**config.mk**
```make
export PLATFORM = ihp-sg13g2
export DESIGN_NAME = ex_muldiv_unit
export DESIGN_NICKNAME = d
export VERILOG_FILES = /design/src/rtl/ex_muldiv_unit.sv
export SDC_FILE = /design/constraint.sdc
export NUM_CORES = 1
export LEC_CHECK = 0
export BUFFER_PORTS_ARGS = -buffer_cell sg13g2_buf_2
export CELL_PAD_IN_SITES_DETAIL_PLACEMENT = 1
export CELL_PAD_IN_SITES_GLOBAL_PLACEMENT = 2
export CORE_MARGIN = 25
export CORE_UTILIZATION = 42
export DETAILED_ROUTE_END_ITERATION = 10
export GPL_TIMING_DRIVEN = 0
export PLACE_DENSITY = 0.95
export SYNTH_ARGS = -nofsm -noshare
export SYNTH_HDL_FRONTEND = slang
export SYNTH_SLANG_ARGS = --single-unit
```
**constraint.sdc**
```tcl
create_clock -name clk -period 8.5 [get_ports clk]
set_input_delay 0.425 -clock clk [delete_from_list [all_inputs] [get_ports clk]]
set_output_delay 0.425 -clock clk [all_outputs]
set_load 0.005 [all_outputs]
```
**src/rtl/ex_muldiv_unit.sv**
```systemverilog
// EX-stage iterative RV32M multiply/divide engine: shift-add multiply, restoring divide, one bit per cycle.
// Optional MULDIV_FAST_MUL_EN swaps the multiply path for a single-cycle XLEN x XLEN multiplier.
module ex_muldiv_unit #(
   parameter int XLEN = 32
) (
   input  logic            clk,
   input  logic            reset,
   input  logic            start_i,
   input  logic [2:0]      funct3_i,
   input  logic [XLEN-1:0] rs1_val_i,
   input  logic [XLEN-1:0] rs2_val_i,
   input  logic [4:0]      rd_i,
   input  logic            flush_i,
   output logic            stall_o,
   output logic            result_valid_o,
   output logic [XLEN-1:0] result_o,
   output logic [4:0]      rd_o
);
   localparam int CNT_W = $clog2(XLEN);

   typedef enum logic [1:0] {IDLE, CALC, DONE} state_t;

   state_t              state_q, state_d;
   logic [CNT_W-1:0]    cnt_q, cnt_d;
   logic [2*XLEN-1:0]   acc_q, acc_d;
   logic [XLEN-1:0]     opb_q, opb_d;
   logic [2:0]          f3_q, f3_d;
   logic                neg_q, neg_d, negr_q, negr_d;
   logic [4:0]          op_rd_q, op_rd_d, rd_q, rd_d;
   logic [XLEN-1:0]     res_q, res_d;

   logic                take, is_div, a_sgn, b_sgn, a_neg, b_neg;
   logic                div_zero, div_ovf, special, fast;
   logic [XLEN-1:0]     a_mag, b_mag, special_res, fast_res;
   logic [XLEN:0]       mul_sum, rem_sh, diff;
   logic [2*XLEN-1:0]   step;

   // Signed magnitude post-processing shared by the iterative and single-cycle paths.
   function automatic logic [XLEN-1:0] finish_res(input logic [2:0] f3, input logic neg, input logic negr,
                                                  input logic [2*XLEN-1:0] acc);
      logic [2*XLEN-1:0] p;
      logic [XLEN-1:0]   q, r;
      p = neg ? -acc : acc;
      q = neg ? -acc[XLEN-1:0] : acc[XLEN-1:0];
      r = negr ? -acc[2*XLEN-1:XLEN] : acc[2*XLEN-1:XLEN];
      if (!f3[2]) return (f3 == 3'b000) ? p[XLEN-1:0] : p[2*XLEN-1:XLEN];
      else        return f3[1] ? r : q;
   endfunction

   always_comb begin
      take        = start_i && !flush_i;
      is_div      = funct3_i[2];
      a_sgn       = (funct3_i == 3'b001) || (funct3_i == 3'b010) || (funct3_i == 3'b100) || (funct3_i == 3'b110);
      b_sgn       = (funct3_i == 3'b001) || (funct3_i == 3'b100) || (funct3_i == 3'b110);
      a_neg       = a_sgn && rs1_val_i[XLEN-1];
      b_neg       = b_sgn && rs2_val_i[XLEN-1];
      a_mag       = a_neg ? -rs1_val_i : rs1_val_i;
      b_mag       = b_neg ? -rs2_val_i : rs2_val_i;
      div_zero    = is_div && (rs2_val_i == '0);
      div_ovf     = is_div && !funct3_i[0] && (rs1_val_i == {1'b1, {(XLEN-1){1'b0}}}) && (rs2_val_i == '1);
      special     = div_zero || div_ovf;
      special_res = div_zero ? (funct3_i[1] ? rs1_val_i : '1) : (funct3_i[1] ? '0 : rs1_val_i);
`ifdef MULDIV_FAST_MUL_EN
      fast        = !is_div;
      fast_res    = finish_res(funct3_i, a_neg ^ b_neg, a_neg, {{XLEN{1'b0}}, a_mag} * {{XLEN{1'b0}}, b_mag});
`else
      fast        = 1'b0;
      fast_res    = '0;
`endif
   end

   // One iteration: multiply adds opb into the high half and shifts right; divide shifts left and trial-subtracts.
   always_comb begin
      mul_sum = {1'b0, acc_q[2*XLEN-1:XLEN]} + (acc_q[0] ? {1'b0, opb_q} : '0);
      rem_sh  = acc_q[2*XLEN-1:XLEN-1];
      diff    = rem_sh - {1'b0, opb_q};
      if (!f3_q[2])       step = {mul_sum, acc_q[XLEN-1:1]};
      else if (!diff[XLEN]) step = {diff[XLEN-1:0], acc_q[XLEN-2:0], 1'b1};
      else                step = {rem_sh[XLEN-1:0], acc_q[XLEN-2:0], 1'b0};
   end

   always_ff @(posedge clk) begin
      if (reset) begin
         state_q <= IDLE;
         cnt_q   <= '0;
         acc_q   <= '0;
         opb_q   <= '0;
         f3_q    <= '0;
         neg_q   <= 1'b0;
         negr_q  <= 1'b0;
         op_rd_q <= '0;
         rd_q    <= '0;
         res_q   <= '0;
      end else begin
         state_q <= state_d;
         cnt_q   <= cnt_d;
         acc_q   <= acc_d;
         opb_q   <= opb_d;
         f3_q    <= f3_d;
         neg_q   <= neg_d;
         negr_q  <= negr_d;
         op_rd_q <= op_rd_d;
         rd_q    <= rd_d;
         res_q   <= res_d;
      end
   end

   always_comb begin
      state_d = state_q;
      case (state_q)
         IDLE:    if (take) state_d = (special || fast) ? DONE : CALC;
         CALC:    if (cnt_q == CNT_W'(XLEN-1)) state_d = DONE;
         DONE:    state_d = IDLE;
         default: state_d = IDLE;
      endcase
      if (flush_i) state_d = IDLE;
   end

   always_comb begin
      cnt_d   = cnt_q;
      acc_d   = acc_q;
      opb_d   = opb_q;
      f3_d    = f3_q;
      neg_d   = neg_q;
      negr_d  = negr_q;
      op_rd_d = op_rd_q;
      rd_d    = rd_q;
      res_d   = res_q;
      if (state_q == IDLE && take) begin
         cnt_d   = '0;
         f3_d    = funct3_i;
         neg_d   = a_neg ^ b_neg;
         negr_d  = a_neg;
         op_rd_d = rd_i;
         opb_d   = is_div ? b_mag : a_mag;
         acc_d   = {{XLEN{1'b0}}, is_div ? a_mag : b_mag};
         if (special || fast) begin
            res_d = special ? special_res : fast_res;
            rd_d  = rd_i;
         end
      end else if (state_q == CALC) begin
         cnt_d = cnt_q + CNT_W'(1);
         acc_d = step;
         if (cnt_q == CNT_W'(XLEN-1) && !flush_i) begin
            res_d = finish_res(f3_q, neg_q, negr_q, step);
            rd_d  = op_rd_q;
         end
      end
   end

   always_comb begin
      stall_o        = (state_q == IDLE && take) || (state_q == CALC);
      result_valid_o = (state_q == DONE);
      result_o       = res_q;
      rd_o           = rd_q;
   end
endmodule
```
==> flow_metrics.py, run 1 <==
metrics = {
    "worst_hold_path": {
        "hold_path.class": "register to register",
        "hp-start": "rd_o[3]",
        "holdPathStages": 2,
    },
    "finish": {
        "areaGrowthSynthToFinish_pct": 15.2,
        "nNetsFinal": 3792,
        "drive_gt1_frac": 0.0768,
        "antenna_cells": 0,
        "fillers": 6758,
        "final_area_um2": 42700,
    },
    "cts": {
        "root_buffer": "buf_16",
        "cts_resized": 0,
        "cts_inserted_buffers": 49,
        "htree_levels": 5,
        "cts_setup_buffers": 0,
        "clk_latency_ns": 0.32,
        "path_clk_slew_ns": 0.02,
        "clockBufferDepth": 3,
        "clock-sinks": 150,
        "cts_tree": "built",
        "cts_hold_buf": 0,
    },
    "floorplanning": {
        "fp.dieH_um": 347,
        "core_um2": 87300,
        "die_area_um2": 120000,
        "tap_cells": 0,
        "rows": 78,
        "start_util": 0.424,
        "fp.dieW_um": 347,
        "pin_count": 115,
    },
    "setup_path": {
        "cp_max_fo": 8,
        "crit_required_ns": 8.67,
        "reg2reg_depth": 25,
        "arrival_ns": 6.29,
        "crit_path_start": "f3_q[2]",
        "endpoint_kind": "register",
        "start_kind": "register",
        "timing.rr.start": "f3_q[2]",
        "critPathKind": "register to register",
    },
    "timing": {
        "min_period_ns": 6.11,
        "grt_setup_unrepaired": "no",
        "slew_viol_final": 0,
        "setup_tns_ns": 0,
        "fmax_ghz": 0.164,
        "hold_viol": 0,
        "slew_headroom": 0.720,
        "fin_crit_sh": 0.719,
        "tightest_slew_ns": 0.702,
        "drv_fanout": 1,
        "finalSetupViolations": 0,
        "hold_ws_ns": 0.311,
        "skew_ns": 0.0166,
    },
    "logic_synthesis": {
        "yosys.area.top_type": "dfrbpq_1",
        "synth_cells": 3219,
        "synth_ff_type": "dfrbpq_1",
        "synth_seq_cells": 150,
        "yosysWarnings": 1,
        "synth_area_leaders": "dfrbpq_1, nor2_1, a21oi_1",
        "avgSynthCellArea_um2": 11.5,
        "yosysTopAreaCellShare": 0.198,
        "syn_area_um2": 37000,
        "synth.distinct_cells": 39,
        "synth-seq-area-share": 0.198,
    },
    "route": {
        "vias": 26700,
        "dr.first_iter.drc_count": 2689,
        "via_per_inst": 7.17,
        "wire_per_inst_um": 40.1,
        "routed_wl_um": 149000,
        "antenna_left": 0,
        "firstDrtPassIters": 5,
        "route.detailed.drc": 0,
        "wl_metal3_um": 63300,
        "metal4_length_um": 19000,
        "wl_metal2_um": 66300,
    },
    "place": {
        "io_buffers": 67,
        "placed_cell_area_um2": 40400,
        "dp_hpwl_um": 126000,
        "gp_congestion": 0.559,
    },
    "global_routing": {
        "overflow": 0,
        "grt_pass1_vias": 25600,
        "grt_pass1_wl_um": 212000,
        "grt_max_degree": 17,
        "grtUsageTotal": 0.158,
        "antenna_found_initial": 0,
    },
    "run": {
        "maxCapViolations": 0,
    },
    "status": {
        "status": "finished with violations",
        "violations": "fanout limit",
    },
    "power": {
        "power_density_nw_per_um2": 69.3,
        "peakVddDrop_v": 0.00260,
        "leakagePower_nw": 2590,
    },
}
## worst max-delay path: stages, from the launching register on
cell      delay [ns]
dfrbpq_1        0.16
buf_1           0.07
buf_1           0.15
buf_1           0.29
buf_2           0.20
buf_1           0.25
buf_2           0.21
buf_1           0.32
buf_2           0.21
buf_1           0.32
buf_1           0.29
buf_1           0.29
buf_2           0.17
buf_1           0.24
buf_2           0.17
buf_1           0.26
buf_1           0.25
buf_1           0.27
buf_1           0.21
buf_1           0.32
buf_1           0.25
buf_1           0.29
mux2_1          0.25
xnor2_1         0.23
a21oi_1         0.14
a221oi_1        0.14
## per-layer routing
| metal | global-route usage | share of wire | up-vias |
|---|---|---|---|
| Metal5 | 0 | 0.0044 | - |
| Metal4 | 0.0358 | 0.13 | 68 |
| Metal3 | 0.239 | 0.42 | 1768 |
| Metal2 | 0.375 | 0.44 | 12900 |
| Metal1 | - | - | 12000 |
## cells in the mapped netlist, drive strengths merged (76+ instances only)
cell      n
a221oi   76
xnor2   151
o21ai   267
nand3   107
nor3    123
nor2    412
xor2     83
a21oi   291
nand4    77
and2     76
dfrbpq  150
buf     454
inv      79
nand2   315
nand2b   78
nor4     83
## logic make-up after synthesis
| family | count (synthesis) | share of synthesized area |
|---|---|---|
| XOR/XNOR | 234 | 0.0917 |
| buffers and inverters | 533 | 0.118 |
| multiplexers | 70 | 0.0343 |
| other | 1 | 0.000196 |
| flip-flops | 150 | 0.198 |
| AO/OA/AOI/OAI | 732 | 0.198 |
| AND/OR/NAND/NOR | 1499 | 0.359 |
## metrics by stage
stage	utilization	setup slack (ns)	cells	total power, mW
floorplan	-	5.52	3368	1.48
global placement	0.443	4.43	3435	1.70
detailed placement	0.463	2.59	3665	1.76
CTS	0.489	2.52	3724	2.93
global route	0.489	2.10	3724	3.05
finish	0.489	2.39	3724	2.96
## final cells by class
| type | instances | area [um2] | share of cell area |
|---|---|---|---|
| Sequential cell | 150 | 7350 | 0.172 |
| Clock buffer | 49 | 2220 | 0.0521 |
| Buffer | 454 | 3940 | 0.0924 |
| Clock inverter | 10 | 54.4 | 0.00128 |
| Tie cell | 150 | 1090 | 0.0255 |
| Multi-Input combinational cell | 2535 | 25300 | 0.593 |
| Inverter | 79 | 434 | 0.0102 |
| Timing Repair Buffer | 297 | 2280 | 0.0534 |
## cell usage in the layout (no fill, tap or decap)
cell type | netlist | layout
buf_1 | 311 | 541
nor2_2 | 2 | 2
nand2_2 | 1 | 1
buf_16 | 2 | 51
nand2_1 | 314 | 314
or4_1 | 26 | 26
inv_2 | 2 | 2
nor3_2 | 7 | 7
buf_4 | 31 | 31
or3_1 | 27 | 27
nand2b_1 | 77 | 77
nor4_1 | 73 | 73
tiehi | 1 | 150
mux2_1 | 70 | 70
inv_1 | 77 | 87
or2_1 | 46 | 46
xnor2_1 | 151 | 151
nand3b_1 | 14 | 14
nor3_1 | 116 | 116
xor2_1 | 83 | 83
and4_1 | 30 | 30
nor2_1 | 410 | 410
nand4_1 | 77 | 77
and3_1 | 22 | 22
a21oi_2 | 2 | 2
buf_8 | 10 | 10
o21ai_1 | 267 | 267
nand3_1 | 107 | 107
nor2b_2 | 2 | 2
nor4_2 | 10 | 10
nor2b_1 | 61 | 61
and2_1 | 76 | 76
buf_2 | 100 | 167
a221oi_1 | 76 | 76
a22oi_1 | 42 | 42
a21oi_1 | 289 | 289
nand2b_2 | 1 | 1
dfrbpq_1 | 150 | 150
a21o_1 | 56 | 56
## power by group
part / switching [mW] / internal (mW)
clock: 0.336 / 0.838
sequential: 0.00831 / 0.989
combinational: 0.520 / 0.263
total: 0.864 / 2.09
## path summary, 6_finish.rpt
| path | to | slack (ns) |
|---|---|---|
| hold reg to reg | rd_o[3] | 0.31 |
| hold / removal | rd_o[3] | 0.31 |
| setup / recovery | result_o[10] | 2.39 |
| setup reg to reg | result_o[10] | 2.39 |
## flip-flops by register name (all words and copies together) (netlist names)
signal and count:
f3_q 3, negr_q 1, acc_q 64, cnt_q 5, op_rd_q 5, state_q 2
rd_o 5, result_o 32, opb_q 32, neg_q 1
Note: power is estimated with default switching activity, not from simulation.
==> run 2, diff against run 1 <==
Settings changed: CORE_UTILIZATION 42 to 35, PLACE_DENSITY 0.95 to 0.87.
Clock period 8.5 ns to 5.3 ns, I/O delays scaled along.
==> run 2 against run 1 <==
  * The flow still finishes with violations (fanout limit)
  * Register-to-register slack got worse by 2.1 ns
  * Flip-flop and latch count did not move
  * Wire length rose by 0.65%
  * Sequential power rose by 60%
  * Highest routed layer unchanged
==> flow_metrics.py, run 2 (synthesis gave the netlist of run 1 again) <==
metrics = {
    "timing": {
        "fin_crit_sh": 0.955,
        "hold_viol": 0,
        "finalSetupViolations": 0,
        "slew_viol_final": 0,
        "drv_fanout": 1,
        "min_period_ns": 5.06,
        "setup_tns_ns": 0,
        "fmax_ghz": 0.198,
        "grt_setup_unrepaired": "no",
        "skew_ns": 0.0312,
        "slew_headroom": 0.756,
        "tightest_slew_ns": 0.613,
    },
    "finish": {
        "fillers": 8141,
        "drive_gt1_frac": 0.0837,
        "regArea_um2": 7350,
        "final_common_cell": "buf_1",
        "final_cell_mix": "buf_1, nor2_1, nand2_1",
        "final_cells": 3728,
        "largest_reg_flops": 64,
        "nNetsFinal": 3796,
        "regMostFlops": "acc_q",
        "antenna_cells": 0,
        "final_area_um2": 42800,
        "multi_input_area_um2": 25300,
        "areaGrowthSynthToFinish_pct": 15.5,
    },
    "cts": {
        "cts_inserted_buffers": 49,
        "root_buffer": "buf_16",
        "clockBufferDepth": 3,
        "path_clk_slew_ns": 0.03,
        "htree_levels": 5,
        "clock-sinks": 150,
        "cts_tree": "built",
        "clk_latency_ns": 0.33,
    },
    "worst_hold_path": {
        "holdPathStages": 2,
        "hold_path.class": "input pin to register",
        "hp-start": "flush_i",
    },
    "route": {
        "via_per_inst": 6.98,
        "routed_wl_um": 150000,
        "wire_per_inst_um": 40.3,
        "antenna_left": 0,
        "firstDrtPassIters": 7,
        "vias": 26000,
        "route.detailed.drc": 0,
        "dr.first_iter.drc_count": 2455,
    },
    "power": {
        "p_int_mw": 3.36,
        "peakVddDrop_v": 0.0129,
        "leakagePower_nw": 3640,
        "p_sw_mw": 1.40,
        "switching_share": 0.294,
        "p_total_mw": 4.76,
        "pwr-share-clk": 0.399,
        "seqPwrFrac": 0.336,
        "power_density_nw_per_um2": 111,
        "comb_power_share": 0.265,
    },
    "status": {
        "status": "finished with violations",
        "violations": "fanout limit",
    },
    "setup_path": {
        "crit_cells": 26,
        "crit_required_ns": 5.48,
        "reg2reg_depth": 26,
        "critPathMostFrequentCell": "buf_2",
        "start_kind": "register",
        "slowest_stage": "nand4_1",
        "cp_top_family": "buffers and inverters",
        "max_stage_delay_ns": 0.34,
        "crit_path_start": "f3_q[2]",
        "critPathKind": "register to register",
        "timing.rr.start": "f3_q[2]",
        "path_buf_inv": 21,
        "cp_max_fo": 8,
        "arrival_ns": 5.24,
        "endpoint_kind": "register",
    },
    "global_routing": {
        "grt_pass1_wl_um": 211000,
        "grtUsageTotal": 0.135,
        "grt_max_degree": 17,
        "overflow": 0,
        "grt_pass1_vias": 25100,
        "antenna_found_initial": 0,
    },
    "floorplanning": {
        "rows": 85,
        "start_util": 0.355,
        "fp.dieH_um": 375,
        "die_area_um2": 141000,
        "core_um2": 104000,
        "fp.dieW_um": 375,
        "pin_count": 115,
        "tap_cells": 0,
    },
    "place": {
        "placed_cell_area_um2": 40400,
        "dp_hpwl_um": 126000,
        "io_buffers": 67,
        "placedCellCount": 3665,
        "gp_congestion": 0.533,
    },
    "run": {
        "maxCapViolations": 0,
    },
}
[run 2: worst register-to-register path, delay by kind of cell (launching register included)]
family                 cells  stage delay (ns)
AO/OA/AOI/OAI              2             0.28
AND/OR/NAND/NOR            3             0.49
flip-flops                 1             0.17
buffers and inverters     21             3.97
[run 2: worst paths after layout]
check	to	slack, ns
setup / recovery	result_o[29]	0.24
hold / removal	state_q[0]	0.14
setup reg to reg	result_o[29]	0.24
hold reg to reg	result_o[25]	0.30
[run 2: metrics by stage]
stage               hold WS [ns]  utilization  setup WS, ns
finish                     0.137        0.410         0.237
global route              0.0404        0.410        0.0425
CTS                       0.0377        0.410        0.0829
detailed placement         0.294        0.387        -0.833
global placement           0.286        0.371         0.911
floorplan                  0.274            -          2.32
[run 2: area by class of cell]
cell class | count | area share
buffer | 454 | 0.0922
clock buffer | 49 | 0.0520
clock inverter | 10 | 0.00127
inverter | 79 | 0.0101
multi-input combinational | 2535 | 0.592
sequential | 150 | 0.172
tie | 150 | 0.0255
timing repair buffer | 301 | 0.0553
[run 2: what timing repair did]
item,4_1_cts,5_1_grt
pin swaps,2,6
setup endpoints to repair,40,19
resized for setup,17,10
hold buffers,0,0
setup buffers,0,4
[run 2: routing by layer]
layer,global-route usage,wire (um),vias to the layer above
Metal5,0.000742,731,-
Metal4,0.0135,13700,67
Metal3,0.216,66800,1424
Metal2,0.320,69000,12600
Metal1,-,-,12000
[run 2: power by group through the flow]
stage | Sequential, mW | Combinational (mW) | Clock [mW]
6_report | 1.60 | 1.26 | 1.90
5_1_grt | 1.60 | 1.35 | 1.96
4_1_cts | 1.60 | 1.22 | 1.90
3_5_place_dp | 1.61 | 1.21 | 0
3_3_place_gp | 1.61 | 1.15 | 0
2_1_floorplan | 1.60 | 0.765 | 0
